<file path="config.mk">
export PLATFORM = asap7
export DESIGN_NAME = rr_packet_mux
export DESIGN_NICKNAME = d
export VERILOG_FILES = /design/src/rtl/rr_packet_mux.sv
export SDC_FILE = /design/constraint.sdc
export NUM_CORES = 1
export LEC_CHECK = 0
export BUFFER_PORTS_ARGS = -buffer_cell BUFx3_ASAP7_75t_R
export CORE_MARGIN = 0.75
export CORE_UTILIZATION = 49
export CORNER = WC
export CTS_BUF_LIST = BUFx8_ASAP7_75t_R
export DETAILED_ROUTE_END_ITERATION = 8
export PLACE_DENSITY = 0.68
export SYNTH_ARGS = -nofsm -noshare
export SYNTH_HDL_FRONTEND = slang
export SYNTH_SLANG_ARGS = --single-unit
</file>
<file path="constraint.sdc">
# times in ps, capacitances in fF
create_clock -name clk -period 640 [get_ports clk]
set_input_delay 96 -clock clk [delete_from_list [all_inputs] [get_ports clk]]
set_output_delay 96 -clock clk [all_outputs]
set_load 10 [all_outputs]
</file>
<file path="src/rtl/rr_packet_mux.sv">
// N-channel packet multiplexer: a small FIFO per channel, a work-conserving
// round-robin arbiter that holds the grant for multi-word packets, and a registered output.
module rr_packet_mux #(
  parameter int NUM_CH     = 4,
  parameter int DATA_W     = 35,
  parameter int FIFO_DEPTH = 4,
  localparam int CH_W      = $clog2(NUM_CH)
) (
  input  logic                     clk,
  input  logic                     reset,
  input  logic [NUM_CH*DATA_W-1:0] in_data,
  input  logic [NUM_CH-1:0]        in_valid,
  output logic [NUM_CH-1:0]        in_ready,
  input  logic                     next_ready,
  input  logic                     mem_full,
  output logic [DATA_W-1:0]        out_data,
  output logic                     out_valid,
  output logic [CH_W-1:0]          grant_ch,
  output logic                     pkt_lock
);

  localparam int AW = $clog2(FIFO_DEPTH);
  localparam int CW = $clog2(FIFO_DEPTH + 1);

  typedef enum logic {UNLOCKED, LOCKED} arb_state_e;

  arb_state_e               state_q, state_d;
  logic [NUM_CH-1:0]        push, pop, fifo_empty;
  logic [NUM_CH*DATA_W-1:0] head_flat;
  logic [CH_W-1:0]          rr_ptr, rr_sel, rr_idx, sel;
  logic                     rr_found, slot_free, load;
  logic [DATA_W-1:0]        sel_word;

  for (genvar i = 0; i < NUM_CH; i++) begin : g_fifo
    logic [DATA_W-1:0] mem [FIFO_DEPTH];
    logic [AW-1:0]     wr_ptr, rd_ptr;
    logic [CW-1:0]     count;

    assign in_ready[i]                      = (count != CW'(FIFO_DEPTH));
    assign fifo_empty[i]                    = (count == '0);
    assign push[i]                          = in_valid[i] & in_ready[i];
    assign head_flat[i*DATA_W +: DATA_W]    = mem[rd_ptr];

    always_ff @(posedge clk or negedge reset) begin
      if (!reset) begin
        wr_ptr <= '0;
        rd_ptr <= '0;
        count  <= '0;
      end else begin
        if (push[i]) wr_ptr <= wr_ptr + 1'b1;
        if (pop[i])  rd_ptr <= rd_ptr + 1'b1;
        case ({push[i], pop[i]})
          2'b10:   count <= count + 1'b1;
          2'b01:   count <= count - 1'b1;
          default: count <= count;
        endcase
      end
    end

    // Storage needs no reset: the pointers alone define what is valid.
    always_ff @(posedge clk) begin
      if (push[i]) mem[wr_ptr] <= in_data[i*DATA_W +: DATA_W];
    end
  end

  // Search starts just after the last granted channel, so a channel that
  // just finished a packet drops to lowest priority.
  always_comb begin
    rr_found = 1'b0;
    rr_sel   = '0;
    rr_idx   = '0;
    for (int k = 1; k <= NUM_CH; k++) begin
      rr_idx = CH_W'((int'(rr_ptr) + k) % NUM_CH);
      if (!rr_found && !fifo_empty[rr_idx]) begin
        rr_found = 1'b1;
        rr_sel   = rr_idx;
      end
    end
  end

  always_comb begin
    slot_free = !out_valid || next_ready;
    state_d   = state_q;
    sel       = rr_sel;
    load      = 1'b0;
    sel_word  = '0;
    pop       = '0;
    case (state_q)
      UNLOCKED: load = slot_free && !mem_full && rr_found;
      LOCKED: begin
        sel  = grant_ch;
        load = slot_free && !fifo_empty[grant_ch];
      end
      default: load = 1'b0;
    endcase
    for (int i = 0; i < NUM_CH; i++) begin
      if (sel == CH_W'(i)) sel_word = head_flat[i*DATA_W +: DATA_W];
    end
    if (load) begin
      pop[sel] = 1'b1;
      state_d  = sel_word[DATA_W-1] ? LOCKED : UNLOCKED;
    end
  end

  always_ff @(posedge clk or negedge reset) begin
    if (!reset) state_q <= UNLOCKED;
    else        state_q <= state_d;
  end

  always_ff @(posedge clk or negedge reset) begin
    if (!reset) begin
      out_data  <= '0;
      out_valid <= 1'b0;
      grant_ch  <= '0;
      rr_ptr    <= CH_W'(NUM_CH - 1);
    end else if (load) begin
      out_data  <= sel_word;
      out_valid <= 1'b1;
      grant_ch  <= sel;
      rr_ptr    <= sel;
    end else if (next_ready) begin
      out_valid <= 1'b0;
    end
  end

  assign pkt_lock = (state_q == LOCKED);

endmodule
</file>
Word-level counts from Yosys, hierarchy flattened
Memories as Yosys holds them, arrays and structs flattened.
Cells that the tools add are included.
{"block": "op_classes", "n_addsub": 20, "magnitude_cmp": 7, "eq_ne": 15, "n_mux": 42, "bitwise": 5, "reduce_logical": 26}
{"operator": "2-to-1 mux 35 bit", "count": 4}
{"operator": "case mux 3 bit (2 select lines)", "count": 4}
{"operator": "2-to-1 mux 1 bit", "count": 21}
{"operator": "adder 2 x 1 -> 2 bit, second input constant", "count": 10}
{"operator": "< comparator 2 x 3 -> 1 bit, second input constant", "count": 6}
{"operator": "adder 3 x 1 -> 3 bit, second input constant", "count": 4}
{"operator": "== test 2 bit, second input constant", "count": 6}
{"operator": "logical NOT 3 bit", "count": 4}
{"operator": "!= test 3 bit, second input constant", "count": 4}
{"operator": "subtractor 3 x 1 -> 3 bit, second input constant", "count": 4}
{"operator": "binary-select mux 1 bit (select 2 bit)", "count": 5}
{"operator": "== test 2 x 1 -> 1 bit, second input constant", "count": 5}
{"operator": "2-to-1 mux 2 bit", "count": 5}
{"operator": "nonzero test 2 bit", "count": 5}
{"operator": "logical NOT 1 bit", "count": 8}
{"operator": "logical AND 1 bit", "count": 7}
{"operator": "adder 2 bit, second input constant", "count": 2}
{"operator": "AND 1 bit", "count": 4}
{"operator": "2-to-1 mux 4 bit", "count": 1}
{"operator": "demux 1 bit (select 2 bit)", "count": 1}
{"operator": ">= comparator 2 x 1 -> 1 bit, second input constant", "count": 1}
{"operator": "logical NOT 2 bit", "count": 1}
{"operator": "case mux 1 bit (2 select lines)", "count": 1}
{"operator": "logical OR 1 bit", "count": 1}
{"operator": "inverter 1 bit", "count": 1}
{"block": "word_totals", "reg_bits": 69, "mem_bits_rw": 560, "input_bits": 148, "out_inout_bits": 43, "word_cells": 136, "n_memories": 4}
{"name": "g_fifo[0].mem", "words": 4, "width": 35, "rd": 1, "rd_clocked_by_memory_dff": 0, "write_ports": 1, "line_no": "35", "text": "logic [DATA_W-1:0] mem [FIFO_DEPTH];"}
{"name": "g_fifo[1].mem", "words": 4, "width": 35, "rd": 1, "rd_clocked_by_memory_dff": 0, "write_ports": 1, "line_no": "35"}
{"name": "g_fifo[2].mem", "words": 4, "width": 35, "rd": 1, "rd_clocked_by_memory_dff": 0, "write_ports": 1, "line_no": "35"}
{"name": "g_fifo[3].mem", "words": 4, "width": 35, "rd": 1, "rd_clocked_by_memory_dff": 0, "write_ports": 1, "line_no": "35"}

Longest topological paths before layout
Gate-level depths: netlist of run 1.
{"block": "logic_depth", "depth_word": 20, "mapped_depth": 10, "depth_no_buf": 7}

Least setup slack after synthesis of run 1
OpenSTA, ideal clock, no wires.
{"block": "synth_timing", "path_type": "reg2reg", "from": "reg grant_ch[0]", "to": "reg out_data[10]", "setup_time_ps": 34.9, "arrival_ps": 505.5, "t_required_ps": 605.1, "setup_slack_ps": 99.5, "stages_incl_launch_ff": 8, "n_path_buf": 2, "synth_period_minus_slack_ps": 540.5, "path_cell_list": "DFFASRHQNx1 INVx1 OA211x2 NOR3x1 AOI22x1 BUFx3 BUFx2 OA31x2"}
{"block": "synth_between", "elab_chain_len": 6, "word_cells_on_any_way": 14, "cone_classes": "3 x eq/ne; 8 x mux; 3 x reduce/logical"}
{"item": "start: declaration", "line_no": "18", "text": "output logic [CH_W-1:0] grant_ch,"}
{"item": "start signal: assignment", "line_no": "119", "text": "grant_ch <= sel;"}
{"item": "2-to-1 mux 2 bit", "line_no": "88", "text": "case (state_q)"}
{"item": "logical NOT 2 bit", "line_no": "97", "text": "if (sel == CH_W'(i)) sel_word = head_flat[i*DATA_W +: DATA_W];"}
{"item": "2-to-1 mux 35 bit (4 in a row)", "line_no": "97"}
{"item": "end signal: assignment", "line_no": "117", "text": "out_data <= sel_word;"}
{"item": "end: declaration", "line_no": "16", "text": "output logic [DATA_W-1:0] out_data,"}
Several ways; a longest one is shown, not always the timed one. The select of a mux whose other input is x is not followed.
A chain may end at the register's enable or synchronous reset.

Final worst setup path of run 1
{"block": "layout_timing", "from": "reg g_fifo[3].count[1]", "to": "reg g_fifo[0].count[2]"}
{"block": "layout_between", "elab_chain_len": 20, "word_cells_on_any_way": 42, "cone_classes": "2 x order compare; 2 x eq/ne; 24 x mux; 14 x reduce/logical"}
{"item": "start: declaration", "line_no": "37", "text": "logic [CW-1:0] count;"}
{"item": "start signal: assignment", "line_no": "53", "text": "2'b10: count <= count + 1'b1;"}
{"item": "start signal: assignment", "line_no": "54", "text": "2'b01: count <= count - 1'b1;"}
{"item": "start signal: assignment", "line_no": "55", "text": "default: count <= count;"}
{"item": "logical NOT 3 bit *", "line_no": "40", "text": "assign fifo_empty[i] = (count == '0);"}
{"item": "binary-select mux 1 bit (select 2 bit)", "line_no": "74", "text": "if (!rr_found && !fifo_empty[rr_idx]) begin"}
{"item": "2-to-1 mux 1 bit (not written as such)", "line_no": "74"}
{"item": "logical NOT 1 bit", "line_no": "74"}
{"item": "logical AND 1 bit", "line_no": "74"}
{"item": "2-to-1 mux 1 bit", "line_no": "74"}
{"item": "logical NOT 1 bit", "line_no": "74"}
{"item": "logical AND 1 bit", "line_no": "74"}
{"item": "[4 not listed]"}
{"item": "2-to-1 mux 2 bit", "line_no": "88"}
{"item": "< comparator 2 x 3 -> 1 bit (not written as such) / >= comparator 2 x 1 -> 1 bit (equally long branches)", "line_no": "100", "text": "pop[sel] = 1'b1;"}
{"item": "logical AND 1 bit (not written as such)", "line_no": "100"}
{"item": "2-to-1 mux 1 bit (not written as such)", "line_no": "100"}
{"item": "demux 1 bit (select 2 bit)", "line_no": "100"}
{"item": "2-to-1 mux 4 bit *", "line_no": "99", "text": "if (load) begin"}
{"item": "== test 2 x 1 -> 1 bit / == test 2 bit (equally long branches)", "line_no": "52", "text": "case ({push[i], pop[i]})"}
{"item": "case mux 3 bit (2 select lines) / nonzero test 2 bit (equally long branches)"}
{"item": "end signal: assignment", "line_no": "53"}
{"item": "end signal: assignment", "line_no": "54"}
{"item": "end signal: assignment", "line_no": "55"}
{"item": "end: declaration", "line_no": "37"}
Every way passes the cells marked *; elsewhere a longest branch is shown, timed or not. The select of a mux whose other input is x is not followed.

==> results of run 1 <==
## critical path, stage by stage, from the launching register on
cell,delay (ps)
DFFASRHQNx1,123
NAND3x1,72
AO221x1,60
AO31x2,36
OR2x2,35
BUFx5,71
OR3x1,69
AO32x1,57
XNOR2x1,37
## where the power goes
part	internal [mW]	switching [mW]	total (mW)
sequential	1.79	0.375	2.17
combinational	1.42	1.45	2.87
clock	0.434	0.329	0.763
total	3.64	2.15	5.80
## final cells by class
| type | count | area share [%] |
|---|---|---|
| tap | 271 | 1.67 |
| inverter | 336 | 3.11 |
| sequential | 628 | 40.1 |
| tie | 68 | 0.630 |
| clock inverter | 39 | 0.414 |
| clock buffer | 103 | 3.82 |
| multi-input combinational | 2090 | 42.5 |
| timing repair buffer | 426 | 7.79 |
## routing by layer
metal	share of wire [%]	routed length, um	up-vias	GRT usage, %
M1	-	-	11500	-
M2	38	3870	16100	29.8
M3	46	4760	1942	24.5
M4	13	1320	284	4.68
M5	3.0	312	2	2.93
M6	0	0	0	0
M7	0	0	-	0
## how the worst max path moves through the flow
stage	from	end	slack, ps	depth (start not counted)
finish	g_fifo[3].count[1]	g_fifo[0].count[2]	39	8
global route	g_fifo[3].count[1]	g_fifo[0].count[2]	28	8
CTS	g_fifo[3].count[1]	g_fifo[0].count[2]	52	8
detailed placement	g_fifo[3].count[1]	g_fifo[0].count[2]	57	8
global placement	g_fifo[3].count[1]	g_fifo[0].count[2]	69	8
floorplan	grant_ch[0]	out_data[10]	100	7
## logic make-up (layout without fill, tap and decap cells)
family / after synthesis / after routing
buf+inv: 590 / 904
flops: 628 / 628
compound gates: 907 / 907
xor+xnor: 31 / 31
other cells: 1 / 68
simple gates: 1152 / 1152
## sequential cells by signal (all words and copies together), names as in the netlist
register	flops
g_fifo.wr_ptr	8
out_valid	1
rr_ptr	2
pkt_lock	1
g_fifo.rd_ptr	8
g_fifo.mem	560
out_data	34
grant_ch	2
g_fifo.count	12
## synthesized netlist by cell type
cell type	count
OA211x2	281
AND2x2	14
AND3x2	2
AO221x1	2
NAND2x1	424
AOI22x1	2
OAI21x1	4
OA21x2	119
AO21x1	461
DFFHQNx1	560
OR5x1	1
BUFx3	9
BUFx2	239
AO21x2	1
OR2x2	7
AO32x1	4
AOI21x1	3
AOI211x1	1
OR3x1	106
OA22x2	1
DFFASRHQNx1	68
OR4x1	45
NOR2x1	464
OA31x2	23
AND5x1	1
INVx1	336
XOR2x2	3
AND4x1	19
XNOR2x1	7
NOR3x1	2
AND3x1	64
TIEHIx1	1
BUFx4f	2
NAND3x1	3
XNOR2x2	21
AO31x2	1
BUFx6f	4
AO22x1	4
## metrics by stage
stage               power [mW]  utilization [%]  setup slack (ps)  hold slack, ps  cell area (um2)
detailed placement        5.02             51.6              56.8            95.9              442
CTS                       5.79             55.1              51.9            1.67              472
global placement          4.99             51.6              69.4            93.0              442
global route              5.98             55.1              28.5            2.04              472
finish                    5.80             55.1              39.2            6.87              472
floorplan                 4.57                -              99.5            53.2              426
==> summary.md, run 1 <==
| Metric | Value |
|---|---|
| Status | finished, final reports clean |
| Final wirelength | 10300 um |
| Clk pin slew, worst setup/hold paths | 24 ps |
| Crit-path max FO | 37 |
| Netlist cell types | 38 |
| Period utilization | 93.9% |
| Synth warnings | 1 |
| CP arrival | 697 ps |
| GPL Wtd Cong | 0.616 |
| Multi-input gate area | 201 um2 |
| Xor/xnor share of the synthesized area | 1.20% |
| RSZ-0062 raised after global routing | no |
| Worst VDD drop | 4960 uV |
| Post-synthesis cell area | 423 um2 |
| CTS root buffer | BUFx8 |
| Pre-Repair DR Iteration Count | 6 |
| Die Footprint | 955 um2 |
| Clk buf depth | 3 |
| Synth top area share | 38.6% |
| Ports | 191 |
| TritonCTS Buffers | 79 |
| Leading cell type in the layout, fill and taps excluded | DFFHQNx1 |
| Syn_area_per_cell | 0.128 um2 |
| Ranking of synthesized cells by area | DFFHQNx1, NOR2x1, AO21x1 |
| Commonest non-fill, non-tap cells in the layout | DFFHQNx1, NOR2x1, AO21x1 |
| CP Launch Type | register |
| Reg2reg end | g_fifo[0].count[2] |
| Detail Route Antenna Nets | 0 |
| Gr ovfl total | 0 |
| Starting Density | 49.4% |
| Post-synthesis compound-gate area fraction | 22.0% |
| Vias per cell | 7.54 |
| GRT Resource Usage Total | 12.6% |
| Syn-to-layout area delta | 11.5% |
| Rel. slew slack | 16.5% |
| Filler instances | 4301 |
| Crit path time final | 601 ps |
| Max Slew Vio Count | 0 |
| Global-route wire length before repair | 15200 um |
| Final setup violating endpoints | 0 |
| Sequential area share after synthesis | 44.7% |
| Drt drc | 0 |
| Cells after synthesis | 3309 |
| Cell row count | 108 |
| Largest family of logic cells by synthesized area | simple AND/OR/NAND/NOR gates |
| Synth area leader | DFFHQNx1 |
| Clock sink count | 628 |
| Placed cell count | 3680 |
| Die X | 30.9 um |
| Post-synthesis adder-cell area fraction | 0% |
| Clock Latency Late Sink | 133 ps |
| Post-CTS Setup Inserts | 0 |
| Setup CP Type | register to register |
| FF+latch count, synth | 628 |
| Cts-stage hold buffer count | 139 |
| Reg2reg start | g_fifo[3].count[1] |
| R2R setup slack | 39 ps |
| Register Area | 189 um2 |
| # nets final | 3777 |
| CTS tree | built |
| WP data required | 736 ps |
| PortBufs | 190 |
| MaxCap Viol Count | 0 |
| PostCTS Resize Cnt | 0 |
| PwrDens | 12300 nW/um2 |
| LEAKAGE | 5010 nW |
| Vias in the first global route | 26900 |
| Die boundary height | 30.9 um |
| Post-synthesis simple-gate area fraction | 24.1% |
| HPWL after detailed placement | 7320 um |
| N_diodes | 0 |
| Vias post-DR | 29900 |
| 1st-iter DRT viols | 729 |
| Largest net degree at the start of global routing | 71 |
| Endpoints failing hold | 0 |
| Worst reg2reg path depth | 8 |
| Setup TNS after final layout | 0 ps |
| Hold crit path type | input port to asynchronous set/reset pin |
| Setup crit end kind | register |
| Routed WL per cell | 2.59 um |
| Htree depth | 3 |
| Share of cells above drive strength 1 | 27.5% |
| Post-route insts no fill | 3961 |
| Core footprint | 857 um2 |
| Setup Skew | 11.3 ps |
| Max frequency | 1660 MHz |
| Slew @ Worst Pin | 267 ps |
(Power assumes the default switching activity.)
==> run 2: changes to the inputs <==
- CTS_BUF_LIST: BUFx8_ASAP7_75t_R -> BUFx16f_ASAP7_75t_R
==> run 2 against run 1 <==
Sequential cell count is the same. Sequential share of layout area rose by 1.3 points. Maximum frequency fell by 1.1%. Critical path type unchanged. Largest power group unchanged.
==> summary.md, run 2 (synthesis gave the netlist of run 1 again) <==
| Metric | Value |
|---|---|
| CP cell instances | NAND3x1 -> AO221x1 -> AO31x2 -> OR2x2 -> BUFx5 -> OR3x1 -> AO32x1 -> XNOR2x1 (unchanged) |
| Commonest non-fill, non-tap cells in the layout | DFFHQNx1, NOR2x1, AO21x1 (unchanged) |
| Period utilization | 94.9% (was 93.9%) |
| Post-CTS Setup Inserts | 0 (unchanged) |
| Register Area | 189 um2 (unchanged) |
| Cell count of the worst hold path | 2 |
| CP bufs+invs | 1 (unchanged) |
| 1st-iter DRT viols | 689 (was 729) |
| M4 wire len | 1260 um (was 1320 um) |
| Slew @ Worst Pin | 262 ps (was 267 ps) |
| Routed WL per cell | 2.70 um (was 2.59 um) |
| Worst VDD drop | 4910 uV (was 4960 uV) |
| Reg2reg start | g_fifo[3].count[1] (unchanged) |
| Max frequency | 1650 MHz (was 1660 MHz) |
| Flop pwr share | 38.0% (was 37.3%) |
| Clock power frac | 11.8% (was 13.2%) |
| Vias post-DR | 29000 (was 29900) |
| CP Launch Type | register (unchanged) |
| P_int | 3.54 mW (was 3.64 mW) |
| Sw Share | 37.8% (was 37.1%) |
| HPWL after detailed placement | 7320 um (unchanged) |
| PwrDens | 12500 nW/um2 (was 12300 nW/um2) |
| Crit path max-delay family | simple AND/OR/NAND/NOR gates (unchanged) |
| Vias per cell | 7.75 (was 7.54) |
| MaxCap Viol Count | 0 (unchanged) |
| Reg2reg end | g_fifo[0].count[2] (unchanged) |
| Ports | 191 (unchanged) |
| Starting Density | 49.4% (unchanged) |
| Clk pin slew, worst setup/hold paths | 24 ps (about the same) |
| Gr ovfl total | 0 (unchanged) |
| Largest register FFs | 560 (unchanged) |
| Share of cells above drive strength 1 | 23.6% (was 27.5%) |
| Worst reg2reg path depth | 8 (unchanged) |
| Routed length on M2 | 3870 um (about the same) |
| PostCTS Resize Cnt | 0 (unchanged) |
| Status | finished, final reports clean (unchanged) |
| Crit path time final | 607 ps (was 601 ps) |
| Clock sink count | 628 (unchanged) |
| Hold crit path type | input port to register (was input port to asynchronous set/reset pin) |
| Die X | 30.9 um (unchanged) |
| GPL Wtd Cong | 0.616 (unchanged) |
| Leading cell type in the layout, fill and taps excluded | DFFHQNx1 (unchanged) |
| Clock Latency Late Sink | 111 ps (was 133 ps) |
| Hold Crit Start | in_data[120] |
| Pre-Repair DR Iteration Count | 4 (was 6) |
| CTS root buffer | BUFx16f (was BUFx8) |
| Biggest regs | g_fifo.mem x560, out_data x34, g_fifo.count x12 (unchanged) |
| Global-route wire length before repair | 14900 um (was 15200 um) |
| Top reg by flops | g_fifo.mem (unchanged) |
| N_diodes | 0 (unchanged) |
| Setup CP Type | register to register (unchanged) |
| Power Total | 5.70 mW (was 5.80 mW) |
| Crit-path max FO | 37 (unchanged) |
| Htree depth | 2 (was 3) |
| Filler instances | 4230 (was 4301) |
| Endpoints failing hold | 0 (unchanged) |
| R2R setup slack | 33 ps (was 39 ps) |
| Largest net degree at the start of global routing | 71 (unchanged) |
| Setup Skew | 11.4 ps (was 11.3 ps) |
| CTS tree | built (unchanged) |
| Die boundary height | 30.9 um (unchanged) |
| Rel. slew slack | 18.2% (was 16.5%) |
| Worst Hold End | g_fifo[3].mem[1][15] |
| Critical-path top delay cell | DFFASRHQNx1 (unchanged) |
| Detail Route Antenna Nets | 0 (unchanged) |
| Drt drc | 0 (unchanged) |
| Syn-to-layout area delta | 7.86% (was 11.5%) |
| Fin util | 53.3% (was 55.1%) |
| Switch Pwr | 2.15 mW (about the same) |
| Core footprint | 857 um2 (unchanged) |
| CP arrival | 674 ps (was 697 ps) |
| Cell row count | 108 (unchanged) |
| Setup crit end kind | register (unchanged) |
| Multi-input gate area | 201 um2 (unchanged) |
| PortBufs | 190 (unchanged) |
| GRT Resource Usage Total | 12.4% (was 12.6%) |
| Setup TNS after final layout | 0 ps (unchanged) |
| TritonCTS Buffers | 37 (was 79) |
| Cts-stage hold buffer count | 0 (was 139) |
| Final wirelength | 10100 um (was 10300 um) |
| CP peak stage delay | 124 ps (was 123 ps) |
| WP data required | 707 ps (was 736 ps) |
| # nets final | 3596 (was 3777) |
| RSZ-0062 raised after global routing | no (unchanged) |
| Final setup violating endpoints | 0 (unchanged) |
| Comb pwr share | 50.2% (was 49.5%) |
| Die Footprint | 955 um2 (unchanged) |
| LEAKAGE | 4830 nW (was 5010 nW) |
| Vias in the first global route | 25700 (was 26900) |
| Max Slew Vio Count | 0 (unchanged) |
| M3 routed WL | 4640 um (was 4760 um) |
| Clk buf depth | 3 (unchanged) |
run 2: cell count changes in the layout (fill, tap and decap cells not counted):
cell / before / now
INVx5: 0 / 3
BUFx16f: 0 / 39
INVx4: 1 / 0
INVx2: 6 / 10
CKINVDCx10: 0 / 1
INVx6: 0 / 2
BUFx2: 173 / 34
INVx1: 364 / 342
BUFx8: 103 / 0
INVx8: 0 / 2
run 2: metal layers:
layer	vias to the layer above	track usage, %
M1	11100	-
M2	15800	29.9
M3	1889	23.8
M4	227	4.31
M5	2	2.76
M6	0	0
M7	-	0
run 2: through the flow:
stage          setup slack (ps)  cells  hold WS (ps)  instance area, um2
2_1_floorplan              99.5   3376          53.2                 426
3_3_place_gp               69.4   3680          93.0                 442
3_5_place_dp               56.8   3680          95.9                 442
4_1_cts                    45.0   3747          11.8                 457
5_1_grt                    21.9   3747          14.6                 457
6_report                   32.7   3747          21.0                 457
run 2: power groups by stage:
stage | clock (mW) | combinational, mW | sequential (mW)
floorplan | 0 | 2.43 | 2.14
global placement | 0 | 2.81 | 2.18
detailed placement | 0 | 2.83 | 2.19
CTS | 0.678 | 2.84 | 2.17
global route | 0.706 | 2.98 | 2.19
finish | 0.675 | 2.86 | 2.16
run 2: layout make-up:
| class | count | area share (%) |
|---|---|---|
| clock buffer | 39 | 2.74 |
| clock inverter | 28 | 0.508 |
| inverter | 336 | 3.22 |
| multi-input combinational | 2090 | 43.9 |
| sequential | 628 | 41.4 |
| tap | 271 | 1.73 |
| tie | 68 | 0.651 |
| timing repair buffer | 287 | 5.84 |
run 2: worst reg2reg max path, stage by stage (launching register included):
cell and delay, ps:
DFFASRHQNx1 124, NAND3x1 73, AO221x1 61, AO31x2 36, OR2x2 35, BUFx5 69, OR3x1 73, AO32x1 58
XNOR2x1 37
run 2: how the worst max path moves through the flow:
stage	from	to	slack (ps)	cells past startpoint
floorplan	grant_ch[0]	out_data[10]	100	7
detailed placement	g_fifo[3].count[1]	g_fifo[0].count[2]	57	8
finish	g_fifo[3].count[1]	g_fifo[0].count[2]	33	8
global route	g_fifo[3].count[1]	g_fifo[0].count[2]	22	8
CTS	g_fifo[3].count[1]	g_fifo[0].count[2]	45	8
global placement	g_fifo[3].count[1]	g_fifo[0].count[2]	69	8
==> run 3: changes to the inputs <==
- REMOVE_ABC_BUFFERS: unset -> 1
==> run 3 against run 2 <==
Count of clock-buffer cells in the layout unchanged. Non-clock buffer count increased by 8. Clock power decreased by 0.7%. Core utilization about the same. Clock skew up 1.1 ps. Largest cell class unchanged.
==> summary.md, run 3 (synthesis gave the netlist of run 1 again) <==
| Metric | Value |
|---|---|
| LEAKAGE | 4830 nW (about the same) |
| CP Launch Type | register (unchanged) |
| Critical-path top delay cell | DFFASRHQNx1 (unchanged) |
| Setup Slack @ Placement | 42.8 ps (was 56.8 ps) |
| CTS root buffer | BUFx16f (unchanged) |
| Post-CTS Setup Inserts | 0 (unchanged) |
| Most frequent CP cell | BUFx6f |
| 1st-iter DRT viols | 680 (was 689) |
| Clock Latency Late Sink | 110 ps (was 111 ps) |
| CP cell instances | AND3x1 -> AND4x1 -> NOR3x1 -> AOI22x1 -> BUFx6f -> BUFx6f -> OA31x2 (was NAND3x1 -> AO221x1 -> AO31x2 -> OR2x2 -> BUFx5 -> OR3x1 -> AO32x1 -> XNOR2x1) |
| Global-route wire length before repair | 14900 um (about the same) |
| WP depth | 7 (was 8) |
| Routed length on M2 | 3800 um (was 3870 um) |
| CP bufs+invs | 2 (was 1) |
| Htree depth | 2 (unchanged) |
| Vias post-DR | 28800 (was 29000) |
| TritonCTS Buffers | 37 (unchanged) |
| Period utilization | 96.8% (was 94.9%) |
| Biggest regs | g_fifo.mem x560, out_data x34, g_fifo.count x12 (unchanged) |
| Cts-stage hold buffer count | 0 (unchanged) |
| PortBufs | 190 (unchanged) |
| Worst VDD drop | 4200 uV (was 4910 uV) |
| Post-route insts no fill | 3754 (was 3747) |
| Drt drc | 0 (unchanged) |
| N_diodes | 0 (unchanged) |
| Detail Route Antenna Nets | 0 (unchanged) |
| Die Footprint | 955 um2 (unchanged) |
| Final wirelength | 10000 um (was 10100 um) |
| Setup crit end kind | register (unchanged) |
| Crit path max-delay family | simple AND/OR/NAND/NOR gates (unchanged) |
| Hold crit path type | input port to asynchronous set/reset pin (was input port to register) |
| Vias in the first global route | 25600 (was 25700) |
| Placement-stage cell area | 442 um2 (about the same) |
| CP arrival | 692 ps (was 674 ps) |
| Setup Skew | 12.5 ps (was 11.4 ps) |
| Fin util | 53.3% (about the same) |
| Gr ovfl total | 0 (unchanged) |
| CTS tree | built (unchanged) |
| Worst reg2reg path depth | 7 (was 8) |
| Endpoints failing hold | 0 (unchanged) |
| MaxCap Viol Count | 0 (unchanged) |
| Design Area, Final | 457 um2 (about the same) |
| Vias per cell | 7.68 (was 7.75) |
| Ports | 191 (unchanged) |
| Largest net degree at the start of global routing | 71 (unchanged) |
| Syn-to-layout area delta | 7.89% (was 7.86%) |
| Status | finished, final reports clean (unchanged) |
| R2R setup slack | 21 ps (was 33 ps) |
| PwrDens | 12400 nW/um2 (was 12500 nW/um2) |
| PnR worst setup slack | 20.5 ps (was 32.7 ps) |
| Slew @ Worst Pin | 286 ps (was 262 ps) |
| RSZ-0062 raised after global routing | no (unchanged) |
| PostCTS Resize Cnt | 0 (unchanged) |
| Cell row count | 108 (unchanged) |
| M3 routed WL | 4860 um (was 4640 um) |
| Placed cell count | 3688 (was 3680) |
| Crit path time final | 619 ps (was 607 ps) |
| Routed WL per cell | 2.67 um (was 2.70 um) |
| GPL Wtd Cong | 0.592 (was 0.616) |
| Die boundary height | 30.9 um (unchanged) |
| Pre-Repair DR Iteration Count | 4 (unchanged) |
| Share of cells above drive strength 1 | 23.9% (was 23.6%) |
| Leading cell type in the layout, fill and taps excluded | DFFHQNx1 (unchanged) |
| CP peak stage delay | 116 ps (was 124 ps) |
| Commonest non-fill, non-tap cells in the layout | DFFHQNx1, NOR2x1, AO21x1 (unchanged) |
| Setup CP Type | register to register (unchanged) |
| Die X | 30.9 um (unchanged) |
| Clk pin slew, worst setup/hold paths | 24 ps (about the same) |
| Crit-path max FO | 22 (was 37) |
| M4 wire len | 1060 um (was 1260 um) |
| Max Slew Vio Count | 0 (unchanged) |
| Core footprint | 857 um2 (unchanged) |
| WP data required | 713 ps (was 707 ps) |
| # nets final | 3604 (was 3596) |
| Largest register FFs | 560 (unchanged) |
| Starting Density | 49.4% (unchanged) |
| Max frequency | 1610 MHz (was 1650 MHz) |
| Top reg by flops | g_fifo.mem (unchanged) |
| Rel. slew slack | 10.5% (was 18.2%) |
| Final setup violating endpoints | 0 (unchanged) |
| Clk buf depth | 3 (unchanged) |
| GRT Resource Usage Total | 12.3% (was 12.4%) |
| HPWL after detailed placement | 7180 um (was 7320 um) |
| Clock sink count | 628 (unchanged) |
==> run 3: cell count changes in the layout (fill, tap and decap cells not counted), sizes merged <==
cell | before | now
INV | 363 | 362
BUF | 326 | 334
==> run 3: layout make-up <==
type                    instances  area (um2)
clock inverters                27        2.03
multi-input cells            2090         201
fillers                      4319         400
tie cells                      68        2.97
inverters                     336        14.8
flip-flops and latches        628         189
clock buffers                  39        12.5
well taps                     271        7.90
repair buffers                295        27.0
==> run 3: path summary, 6_finish.rpt <==
path	endpoint	start
min in group clk	g_fifo[3].mem[1][11]	in_data[116]
worst max-delay path	out_data[32]	g_fifo[2].count[1]
worst min-delay path	g_fifo[3].rd_ptr[1]	reset
worst min register to register	grant_ch[1]	grant_ch[1]
max in group asynchronous	rr_ptr[1]	reset
worst max register to register	out_data[32]	g_fifo[2].count[1]
==> run 3: power by group <==
part	leakage, nW	internal [mW]	switching [mW]
registers	1900	1.79	0.366
logic	2630	1.41	1.42
clock network	302	0.339	0.330
total	4830	3.54	2.12
==> run 3: stage by stage <==
| step | hold slack, ps | TNS, ps | total power [mW] |
|---|---|---|---|
| 2_1_floorplan | 53.2 | -91005 | 4.57 |
| 3_3_place_gp | 91.7 | 0 | 4.97 |
| 3_5_place_dp | 94.8 | 0 | 5.00 |
| 4_1_cts | 11.3 | 0 | 5.66 |
| 5_1_grt | 11.6 | 0 | 5.84 |
| 6_report | 16.2 | 0 | 5.66 |
==> run 3: metal layers <==
metal	track usage (%)	vias up	share of wire (%)
M1	-	11100	-
M2	28.9	15900	38
M3	25.1	1660	49
M4	3.38	187	11
M5	2.45	2	2.8
M6	0	0	0.010
M7	0	-	0
